--- config.mk ---
export PLATFORM = asap7
export DESIGN_NAME = alu_core
export DESIGN_NICKNAME = d
export VERILOG_FILES = /design/src/rtl/alu_core_pkg.sv /design/src/rtl/alu_comb.sv /design/src/rtl/alu_core.sv
export SDC_FILE = /design/constraint.sdc
export NUM_CORES = 1
export LEC_CHECK = 0
export ABC_CLOCK_PERIOD_IN_PS = 480
export BUFFER_PORTS_ARGS = -buffer_cell BUFx2_ASAP7_75t_R
export CORE_MARGIN = 1
export CORE_UTILIZATION = 25
export CORNER = TC
export CTS_CLUSTER_DIAMETER = 15
export DETAILED_ROUTE_END_ITERATION = 16
export PLACE_DENSITY = 0.5
export SYNTH_ARGS = -nofsm -noshare
export SYNTH_HDL_FRONTEND = slang
export SYNTH_HIERARCHICAL = 1
export SYNTH_MINIMUM_KEEP_SIZE = 0
export SYNTH_SLANG_ARGS = --single-unit
--- constraint.sdc ---
# times in ps, capacitances in fF
create_clock -name clk -period 480 [get_ports clk]
set_clock_uncertainty 15 [all_clocks]
set_input_delay 72 -clock clk [delete_from_list [all_inputs] [get_ports clk]]
set_output_delay 72 -clock clk [all_outputs]
set_load 3 [all_outputs]
--- src/rtl/alu_core_pkg.sv ---
// Shared definitions for the 8-bit ALU: operation codes and condition-code bit positions.
package alu_core_pkg;

    localparam int unsigned DataWidth = 8;
    localparam int unsigned OpWidth   = 4;
    localparam int unsigned CcWidth   = 2;

    // Condition-code bit positions within cc
    localparam int unsigned FlagZ = 0;
    localparam int unsigned FlagC = 1;

    typedef enum logic [OpWidth-1:0] {
        OpAdd  = 4'd0,
        OpSub  = 4'd1,
        OpAnd  = 4'd2,
        OpOr   = 4'd3,
        OpXor  = 4'd4,
        OpNot  = 4'd5,
        OpShl  = 4'd6,
        OpShr  = 4'd7,
        OpSar  = 4'd8,
        OpRol  = 4'd9,
        OpRor  = 4'd10,
        OpInc  = 4'd11,
        OpDec  = 4'd12,
        OpPassA = 4'd13,
        OpPassB = 4'd14,
        OpCmp  = 4'd15
    } alu_op_e;

endpackage

--- src/rtl/alu_comb.sv ---
// Combinational ALU datapath: result and Z/C flags from operands and operation select.
module alu_comb
    import alu_core_pkg::*;
(
    input  logic [DataWidth-1:0] i_a,
    input  logic [DataWidth-1:0] i_b,
    input  logic [OpWidth-1:0]   i_op,
    output logic [DataWidth-1:0] o_result,
    output logic [CcWidth-1:0]   o_flags
);

    logic [DataWidth:0]   w_add;
    logic [DataWidth:0]   w_sub;
    logic [DataWidth:0]   w_inc;
    logic [DataWidth:0]   w_dec;
    logic [DataWidth-1:0] w_result;
    logic                 w_carry;
    logic                 w_zero;

    // Bit 8 of each 9-bit sum is carry-out; of each difference, the unsigned borrow
    assign w_add = {1'b0, i_a} + {1'b0, i_b};
    assign w_sub = {1'b0, i_a} - {1'b0, i_b};
    assign w_inc = {1'b0, i_a} + 9'd1;
    assign w_dec = {1'b0, i_a} - 9'd1;

    always_comb begin
        w_result = '0;
        w_carry  = 1'b0;
        unique case (alu_op_e'(i_op))
            OpAdd:   {w_carry, w_result} = w_add;
            OpSub:   {w_carry, w_result} = w_sub;
            OpAnd:   w_result = i_a & i_b;
            OpOr:    w_result = i_a | i_b;
            OpXor:   w_result = i_a ^ i_b;
            OpNot:   w_result = ~i_a;
            OpShl: begin
                w_result = {i_a[6:0], 1'b0};
                w_carry  = i_a[7];
            end
            OpShr: begin
                w_result = {1'b0, i_a[7:1]};
                w_carry  = i_a[0];
            end
            OpSar: begin
                w_result = {i_a[7], i_a[7:1]};
                w_carry  = i_a[0];
            end
            OpRol: begin
                w_result = {i_a[6:0], i_a[7]};
                w_carry  = i_a[7];
            end
            OpRor: begin
                w_result = {i_a[0], i_a[7:1]};
                w_carry  = i_a[0];
            end
            OpInc:   {w_carry, w_result} = w_inc;
            OpDec:   {w_carry, w_result} = w_dec;
            OpPassA: w_result = i_a;
            OpPassB: w_result = i_b;
            OpCmp: begin
                w_result = i_a;
                w_carry  = w_sub[DataWidth];
            end
            default: begin
                w_result = '0;
                w_carry  = 1'b0;
            end
        endcase
    end

    // CMP reports Z on the difference, not on the passed-through A
    assign w_zero = (alu_op_e'(i_op) == OpCmp) ? (w_sub[DataWidth-1:0] == '0)
                                               : (w_result == '0);

    always_comb begin
        o_flags        = '0;
        o_flags[FlagZ] = w_zero;
        o_flags[FlagC] = w_carry;
    end

    assign o_result = w_result;

endmodule

--- src/rtl/alu_core.sv ---
// 8-bit ALU top: combinational datapath followed by a single output register stage.
module alu_core
    import alu_core_pkg::*;
(
    input  logic                 clk,
    input  logic                 rst,
    input  logic [DataWidth-1:0] A,
    input  logic [DataWidth-1:0] B,
    input  logic [OpWidth-1:0]   op,
    output logic [DataWidth-1:0] E,
    output logic [CcWidth-1:0]   cc
);

    logic [DataWidth-1:0] w_result;
    logic [CcWidth-1:0]   w_flags;
    logic [DataWidth-1:0] r_e;
    logic [CcWidth-1:0]   r_cc;

    alu_comb u_alu_comb (
        .i_a      (A),
        .i_b      (B),
        .i_op     (op),
        .o_result (w_result),
        .o_flags  (w_flags)
    );

    always_ff @(posedge clk or posedge rst) begin
        if (rst) begin
            r_e  <= '0;
            r_cc <= '0;
        end else begin
            r_e  <= w_result;
            r_cc <= w_flags;
        end
    end

    assign E  = r_e;
    assign cc = r_cc;

endmodule

Word level (Yosys, flattened, before mapping)
Cells that the tools add are included.

operators by class
  add/subtract/negate cells = 4
  eq/ne operators = 15
  mux-type cells = 3
  bitwise gates (word level) = 4
  reductions and logical operators = 7

operators by type and width
  cell                 number
  $pmux 8 s15          1
  $eq 4x4->1 const B   8
  $eq 4x3->1 const B   4
  $logic_not 8->1      2
  $add 8x1->9 const B  1
  $add 8x8->9          1
  $sub 8x1->9 const B  1
  $sub 8x8->9          1
  $and 8x8->8          1
  $eq 4x2->1 const B   2
  $not 8->8            1
  $or 8x8->8           1
  $xor 8x8->8          1
  $pmux 1 s6           1
  $reduce_or 2->1      3
  $eq 4x1->1 const B   1
  $logic_not 4->1      1
  $reduce_or 3->1      1
  $mux 1               1

word-level totals
  register bits = 10
  input bits = 22
  output and inout bits = 10

Logic depth before layout (Yosys ltp)
Gate-level depths: netlist of the first run.

  depth after elaboration = 5
  mapped depth = 12
  depth with buffers taken out = 10

Hierarchy
Netlist of the first run, hierarchy kept.

by module, submodules not included
  module    times used  cells an instance  area each (µm²)  seq. area each (µm²)
  alu_comb  1           296                30.764           0.000
  alu_core  1           22                 4.636            3.791

Worst setup path before layout of the first run
Ideal clock, no wire load.

  kind = input-to-reg
  start = in A[0]
  end = reg r_cc[0] (netlist: cc[0])
  arrival = 375.5 ps
  setup slack = 81.6 ps
  cell stages on the path = 11
  buffers on the path = 1
  path through = INVx1 > AND2x2 > FAx1 > MAJx2 > AO221x1 > AND2x2 > MAJx2 > XOR2x2 > AOI221x1 > AO32x2 > BUFx2

between the ends
  word-level cells in the longest chain between the ends = 4

ends and longest elaborated chain
  item                                 line            source
  start: declaration                   alu_core.sv:7   input logic [DataWidth-1:0] A,
  $add 8x8->9 (tied with other cells)  alu_comb.sv:21  assign w_add = {1'b0, i_a} + {1'b0, i_b};
  $pmux 8 s15                          alu_comb.sv:29  unique case (alu_op_e'(i_op))
  $logic_not 8->1                      alu_comb.sv:73  : (w_result == '0);
  $mux 1 (*)                           alu_comb.sv:72  assign w_zero = (alu_op_e'(i_op) == OpCmp) ? (w_sub[DataWidth-1:0] == '0)
  named net u_alu_comb.w_zero          alu_comb.sv:18  logic w_zero;
  end signal: assignment               alu_core.sv:33  r_cc <= w_flags;
  end: declaration                     alu_core.sv:17  logic [CcWidth-1:0] r_cc;

The timed path passes the listed nets; every way through them passes the cells marked *.

Worst setup path in the final report of the first run
  start = in A[1]
  end = reg r_cc[0] (netlist: cc[0])

between the ends
  word-level cells in the longest chain between the ends = 4

ends and longest elaborated chain
  item                                 line            source
  $add 8x8->9 (tied with other cells)  alu_comb.sv:21
  $pmux 8 s15                          alu_comb.sv:29
  $logic_not 8->1                      alu_comb.sv:73
  $mux 1 (*)                           alu_comb.sv:72
  named net w_flags[0]                 alu_core.sv:15  logic [CcWidth-1:0] w_flags;

Marked as above.

==> reports/results.ini, run 1 <==
[critical_path]
crit_path_max_fanout=17
cp_data_required_time_ps=494
crit_chain=BUFx2, INVx3, FAx1, MAJx2, MAJx2, XNOR2x2, AO32x1, OAI22x1, AND4x1, AO32x2
cp-start-kind=primary input
cp_num_buf_inv=2
criticalPathCategory=primary input to flop
crit_path_max_incr_delay_ps=40
cpLargestDelayFamily=adder cells
worst_setup_path_end_kind=flop
crit_top_cell=MAJx2
slowest_stage=BUFx2
arrival_ps=388

[logic_synthesis]
yosys_most_used_dff=DFFASRHQNx1
postSynth.asyncResetShare=1.00
synth-seq-cells=10
synth_common_cells=INVx1 (32), AND2x2 (26), AO21x1 (20), BUFx2 (20)
synth_area_per_cell_sq_um=0.111
synth_area_leader_cell=DFFASRHQNx1
synth_cell_types=42
synthCells=318
synth_warnings=33
netlist_area_sq_um=35.4
synth_top_area_frac=0.107
synth.most_common_cell=INVx1
synth_area_leaders=DFFASRHQNx1 (11%), AO221x1 (7.4%), XNOR2x2 (6.8%)
ys_seq_area_frac=0.107

[sta]
slew_viol_final=0
worst_pin_slew_ps=83.9
rsz0062_at_grt=false
setup_viol=0
fin_tns_setup_ps=0
fmax_mhz=2680
post-route-period-util=0.778
timing.final.hold_violations=0
fin_crit_ps=373
slew_headroom=0.738

[drt]
routed-via-count=3198
ant_nets=0
totalWireLength_um=958
vias_per_cell=7.58
dr.pass1.iters=4
wl_per_cell_um=2.27
drt_iter0_drc=104
drcViolationCount=0

[global_route]
grt_max_degree=20
grt_pass1_vias=2804
grt_pass1_wl_um=1490
grt-ovfl-total=0
track_usage=0.0590

[finish]
synthToLayoutAreaGrowth_pct=10.0
nets=361
fin_cells=422
insertedDiodeCount=0
fillers=690
drive_above_1_share=0.411

[placement]
placedCellCount=418
dp_hpwl_um=763
place_congestion=0.660
numPortBuffers=31

[floorplan]
die_width_um=13.9
std_cell_rows=43
die_area_sq_um=193
core-area_sq_um=137
initial_core_util=0.258
pin_count=32
die_h_um=13.9

[power_and_ir_drop]
powerDensity_mw_per_mm2=3590
p_leak_nw=28.0
max-vdd-ir-drop_mv=0.973

[clocking]
clock-root-buffer=BUFx4
cts_setup_buffers=0
clock_sinks=10
h-tree-depth=1
cts_tree=built
cts_buffers=3
cts_buffer_depth=2
cts_hold_buf=0
cts_resized=0
path_clk_slew_ps=14

[worst_hold_path]
hp-class=primary input to async pin

[status]
outcome=completed

[flow_run]
drv_cap=0

[flip-flops by register name, indices dropped and copies added (netlist names)]
name,cells
cc,2
E,8
[per-stage QoR]
step	area [sq um]	utilization	setup WS [ps]	hold WS, ps	total power [mW]
finish	38.9	0.284	107	12.8	0.140
global route	38.9	0.284	96.0	12.6	0.145
CTS	38.9	0.284	106	12.9	0.140
detailed placement	38.5	0.280	55.2	64.0	0.114
global placement	38.5	0.280	56.1	64.4	0.114
floorplan	35.8	-	81.6	42.8	0.101
[power by group]
group	total [mW]	internal, mW	leakage (nW)	switching [mW]
Clock	0.0261	0.0181	0.597	0.00796
Sequential	0.0268	0.0243	1.73	0.00254
Combinational	0.0869	0.0399	25.6	0.0470
[worst paths after layout]
| path | start | endpoint | slack (ps) | cells past startpoint |
|---|---|---|---|---|
| hold / removal | rst | E[0]$_DFF_PP0_ | 13 | 2 |
| setup / recovery | A[1] | cc[0]$_DFF_PP0_ | 107 | 10 |
| min in group clk | B[0] | E[0]$_DFF_PP0_ | 76 | 4 |
| max in group asynchronous | rst | E[2]$_DFF_PP0_ | 423 | 2 |
[kinds of logic after synthesis]
| kind of cell | synth area share |
|---|---|
| and+or+nand+nor | 0.249 |
| AOI/OAI and AO/OA | 0.330 |
| buffers and inverters | 0.143 |
| xor gates and xnor gates | 0.110 |
| adders and majority gates | 0.0597 |
| DFF | 0.107 |
| other | 0.00124 |
[layout by cell type (no fill, tap or decap), types with 12 or more instances in the layout]
master / synthesis / final
XNOR2x2: 15 / 15
AO32x1: 14 / 14
BUFx2: 20 / 31
MAJx2: 13 / 13
AND2x2: 26 / 26
INVx3: 13 / 13
NAND2x1: 12 / 12
AND3x1: 18 / 18
AO221x1: 18 / 18
AO21x1: 20 / 20
INVx1: 32 / 32
[final cells by class]
cell class              count  area (sq um)  share of cell area
clock buffers               4         0.481              0.0124
inverters                  48          2.52              0.0648
multi-input cells         228          26.5               0.681
flip-flops and latches     10          3.79              0.0973
well taps                  86          2.51              0.0644
tie cells                  10         0.437              0.0112
repair buffers             36          2.70              0.0693
[routing by layer]
layer | up-vias | track usage | wire length [um]
M1 | 1166 | - | -
M2 | 1749 | 0.138 | 362
M3 | 264 | 0.121 | 469
M4 | 19 | 0.0156 | 106
M5 | 0 | 0.0105 | 21
M6 | 0 | 0 | 0
M7 | - | 0 | 0
(Power assumes the default switching activity.)
==> inputs of run 2 (changes only) <==
Settings changed: ABC_AREA set to 1, ABC_CLOCK_PERIOD_IN_PS 480 to 330, PLACE_DENSITY 0.5 to 0.51.
Clock period 480 ps to 330 ps, I/O delays scaled along.
==> run 2 against run 1 <==
  * Design area up 50%
  * Critical path depth up 5
  * Non-clock buffer count up 80
  * Worst hold slack worse by 5.9 ps
  * Global-route usage up 0.12 points
  * Largest cell class unchanged
  * Highest routed layer unchanged
==> reports/results.ini, run 2 <==
[global_route]
grt_pass1_vias=3681
grt_pass1_wl_um=1880
grt-ovfl-total=0
grt_max_degree=11
track_usage=0.0602

[logic_synthesis]
synth_area_leaders=NAND2x1 (16%), NOR2x1 (11%), NAND3x1 (11%)
netlist_area_sq_um=46.3
synth_warnings=33
ys_seq_area_frac=0.0818
postSynth.asyncResetShare=1.00
synth_cell_types=41
synthCells=418
synth_common_cells=NAND2x1 (85), NOR2x1 (57), INVx1 (41)
synth-seq-cells=10
synth_top_area_frac=0.161
synth_area_leader_cell=NAND2x1
synth_area_per_cell_sq_um=0.111
yosys_most_used_dff=DFFASRHQNx1
synth.most_common_cell=NAND2x1

[power_and_ir_drop]
switching_power_mw=0.122
p_leak_nw=47.1
combinationalPowerShare=0.701
max-vdd-ir-drop_mv=1.10
p_sw_frac=0.476
p_int_mw=0.134
powerDensity_mw_per_mm2=4400
sequentialPowerShare=0.151
clock_power_share=0.148

[floorplan]
die_h_um=15.6
initial_core_util=0.253
die_area_sq_um=244
die_width_um=15.6
std_cell_rows=50
core-area_sq_um=183
pin_count=32

[placement]
place_congestion=0.574
placedCellCount=624
dp_hpwl_um=1080
numPortBuffers=31
pre_cts_ws_ps=-15.8

[status]
outcome=completed

[critical_path]
worst_setup_path_end_kind=flop
arrival_ps=307
criticalPathCategory=primary input to flop
cp-start-kind=primary input
cp_data_required_time_ps=344
crit_path_max_fanout=3

[sta]
worst_pin_slew_ps=61.3
setup_viol=0
post-route-period-util=0.887
worst_slack_ps=37.2
timing.final.hold_violations=0
slew_viol_final=0
slew_headroom=0.808
fin_crit_ps=293
fmax_mhz=3420
rsz0062_at_grt=false

[finish]
final_cell_mix=NAND2x1 (85), BUFx3 (73), NOR2x1 (57), INVx1 (40), BUFx2 (32)
synthToLayoutAreaGrowth_pct=25.8
nets=554
fin_cells=629
insertedDiodeCount=0
largest_reg_flops=8
final_common_cell=NAND2x1
drive_above_1_share=0.365

[clocking]
cts_buffers=3
clock_sinks=10
clock-root-buffer=BUFx4
h-tree-depth=1
cts_resized=0
cts_hold_buf=1
cts_tree=built
cts_setup_buffers=0
path_clk_slew_ps=14
cts_buffer_depth=2

[worst_hold_path]
hp-class=primary input to async pin

[drt]
drcViolationCount=0
vias_per_cell=5.98
drt_iter0_drc=41
routed-via-count=3762
totalWireLength_um=1180
ant_nets=0
dr.pass1.iters=4
wl_per_cell_um=1.88

[flow_run]
drv_cap=0

[run 2: metal layers]
metal,global-route usage,wire (um),up-vias
M2,0.143,505,2070
M3,0.129,586,140
M5,0.00921,23,0
M7,0,0,-
M6,0,0,0
M4,0.00789,67,19
M1,-,-,1533
[run 2: area by class of cell]
class / instances / area [sq um]
Fill cell: 916 / 125
Tap cell: 100 / 2.92
Tie cell: 10 / 0.437
Inverter: 62 / 3.46
Sequential cell: 10 / 3.79
Clock buffer: 4 / 0.481
Multi-Input combinational cell: 327 / 36.9
Timing Repair Buffer: 116 / 10.3
[run 2: critical path, cell delays in order]
cell and delay, ps:
BUFx2 20, INVx2 10, NOR2x1 17, FAx1 37
INVx1 23, BUFx3 25, NAND2x1 16, AOI21x1 12
NOR2x1 13, NAND2x1 11, NOR2x1 17, NAND3x1 17
NOR2x2 13, NAND3x1 11, OAI21x1 14
[run 2: worst paths after layout]
| kind | start | to | slack, ps | cells after the start |
|---|---|---|---|---|
| min in group clk | B[7] | cc[1]$_DFF_PP0_ | 51 | 4 |
| worst max-delay path | B[0] | cc[0]$_DFF_PP0_ | 37 | 15 |
| worst min-delay path | rst | E[0]$_DFF_PP0_ | 7 | 3 |
| max in group asynchronous | rst | E[6]$_DFF_PP0_ | 278 | 3 |
[run 2: logic make-up (layout without fill, tap and decap cells)]
group	count (synthesis)	after routing	share of synthesized area
and+or+nand+nor	224	224	0.517
buffers and inverters	80	182	0.121
other	1	10	0.000944
AOI/OAI and AO/OA	88	88	0.226
xor gates and xnor gates	12	12	0.0419
DFF	10	10	0.0818
adders and majority gates	3	3	0.0116
[run 2: power by group through the flow]
stage / clock network [mW] / logic [mW] / registers (mW)
after floorplan: 0 / 0.133 / 0.0391
after global placement: 0 / 0.179 / 0.0393
after detailed placement: 0 / 0.180 / 0.0393
after CTS: 0.0384 / 0.181 / 0.0387
after global routing: 0.0399 / 0.189 / 0.0390
final: 0.0380 / 0.180 / 0.0386
[run 2: stage by stage]
step	area (sq um)	total power, mW	setup TNS, ps	util	hold WS [ps]
after detailed placement	57.7	0.219	-23.4	0.315	41.7
after global routing	58.3	0.267	0	0.318	8.01
after global placement	57.7	0.219	-17.2	0.315	41.6
after floorplan	46.9	0.172	-3.34	-	20.3
final	58.3	0.257	0	0.318	6.94
after CTS	58.3	0.258	0	0.318	7.21
==> inputs of run 3 (changes only) <==
Settings changed: ABC_CLOCK_PERIOD_IN_PS 330 to 260.
Clock period 330 ps to 260 ps, I/O delays scaled along.
==> run 3 against run 2 <==
  * First-iteration DRC count down 4.9%
  * Global-route usage rose by 0.13 points
  * Sequential cell count is the same
  * Largest power group unchanged
  * Worst hold slack gained 6.5 ps
  * The run now ends with negative setup slack unresolved
  * Count of clock-buffer cells in the layout stayed put
  * Design area rose by 11%
  * Highest routed layer unchanged
==> reports/results.ini, run 3 (synthesized netlist as in run 2, its figures left out) <==
[status]
outcome=finished, violations left
failed_checks=negative setup slack

[clocking]
cts_tree=built
cts_buffers=3
cts_buffer_depth=2
h-tree-depth=1
clock_sinks=10
clock-root-buffer=BUFx4
path_clk_slew_ps=15

[floorplan]
core-area_sq_um=183
pin_count=32
die_area_sq_um=244
initial_core_util=0.253
die_h_um=15.6
std_cell_rows=50
die_width_um=15.6

[drt]
dr.pass1.iters=5
drcViolationCount=0
wl_per_cell_um=1.76
dr_wl_m4_um=74
vias_per_cell=5.76
wl_m2_um=505
routed-via-count=3961
dr_wl_m3_um=611
drt_iter0_drc=39
totalWireLength_um=1210
ant_nets=0

[sta]
worst_slack_ps=-8.12
worst_pin_slew_ps=67.0
rsz0062_at_grt=true
fmax_mhz=3730
slew_viol_final=0
post-route-period-util=1.03
timing.final.hold_violations=0
setup_viol=1
fin_crit_ps=268
slew_headroom=0.791

[finish]
fillers=901
final_common_cell=BUFx3
final_cell_mix=BUFx3 (126), NAND2x1 (80), NOR2x1 (56), INVx1 (35)
fin_cells=688
largest_reg_flops=8
synthToLayoutAreaGrowth_pct=39.5
drive_above_1_share=0.447
nets=613
design_area_sq_um=64.6
insertedDiodeCount=0

[power_and_ir_drop]
p_leak_nw=56.0
power_mw=0.355
powerDensity_mw_per_mm2=5500
max-vdd-ir-drop_mv=1.53

[global_route]
grt-ovfl-total=0
grt_pass1_vias=3873
track_usage=0.0616
grt_max_degree=11
grt_pass1_wl_um=1930

[placement]
pre_cts_ws_ps=-79.8
place_congestion=0.574
placed_cell_area_sq_um=62.6
dp_hpwl_um=1100
numPortBuffers=31
placedCellCount=674

[critical_path]
criticalPathCategory=primary input to flop
cp_data_required_time_ps=275
cp-start-kind=primary input
crit_path_max_fanout=6
worst_setup_path_end_kind=flop
arrival_ps=283

[worst_hold_path]
hp-class=primary input to async pin

[flow_run]
drv_cap=0

[run 3: cell types whose count changed in the layout (fill, tap and decap cells not counted), moves of 2 or more]
cell	previous run	this run
BUFx3	73	126
BUFx6f	11	19
INVx1	40	35
NAND2x1	85	80
NAND2x2	7	12
BUFx2	32	28
INVx2	6	9
INVx3	13	15
[run 3: critical path: stages]
cell and delay, ps:
BUFx2 18, BUFx3 29, NOR2x2 30, NAND2x2 35, NAND2x1 19, AOI21x1 17, NAND2x1 12, OAI21x1 22
NAND3x1 19, NOR2x2 13, NAND3x1 12, OAI21x1 13
[run 3: path summary, 6_finish.rpt]
kind	endpoint	cells after the start	start	slack, ps
worst max-delay path	cc[0]$_DFF_PP0_	12	op[3]	-8
max in group asynchronous	E[3]$_DFF_PP0_	4	rst	201
min in group clk	cc[1]$_DFF_PP0_	5	B[7]	49
worst min-delay path	cc[1]$_DFF_PP0_	4	rst	13
[run 3: per-stage QoR]
stage	setup TNS, ps	utilization	hold slack, ps
detailed placement	-502	0.342	31.2
global placement	-472	0.342	31.0
floorplan	-149	-	9.76
global route	-48.5	0.353	14.9
CTS	-7.93	0.353	13.2
finish	-8.12	0.353	13.5
[run 3: area by class of cell]
type,instances,area (sq um),area share
inverter,62,3.56,0.0551
multi-input combinational,327,37.2,0.576
tie,10,0.437,0.00677
timing repair buffer,175,16.2,0.251
clock buffer,4,0.481,0.00745
tap,100,2.92,0.0451
sequential,10,3.79,0.0587
[run 3: routing by layer]
layer,GRT usage,part of all wire,up-vias
M1,-,-,1651
M2,0.144,0.42,2150
M3,0.132,0.50,142
M4,0.0111,0.061,18
M5,0.00820,0.015,0
M6,0,0,0
M7,0,0,-
[run 3: report_power, final]
part	internal (mW)	total (mW)	switching, mW
Clock	0.0334	0.0487	0.0153
Sequential	0.0443	0.0490	0.00476
Combinational	0.115	0.257	0.142
Total	0.193	0.355	0.162
[run 3: timing repair]
item / 4_1_cts / 5_1_grt
hold buffers: 2 / 0
hold endpoints to repair: 10 / 0
gates cloned: 0 / 0
setup buffers: 8 / 0
setup endpoints to repair: 5 / 4
resized for setup: 20 / 1
pin swaps: 21 / 0
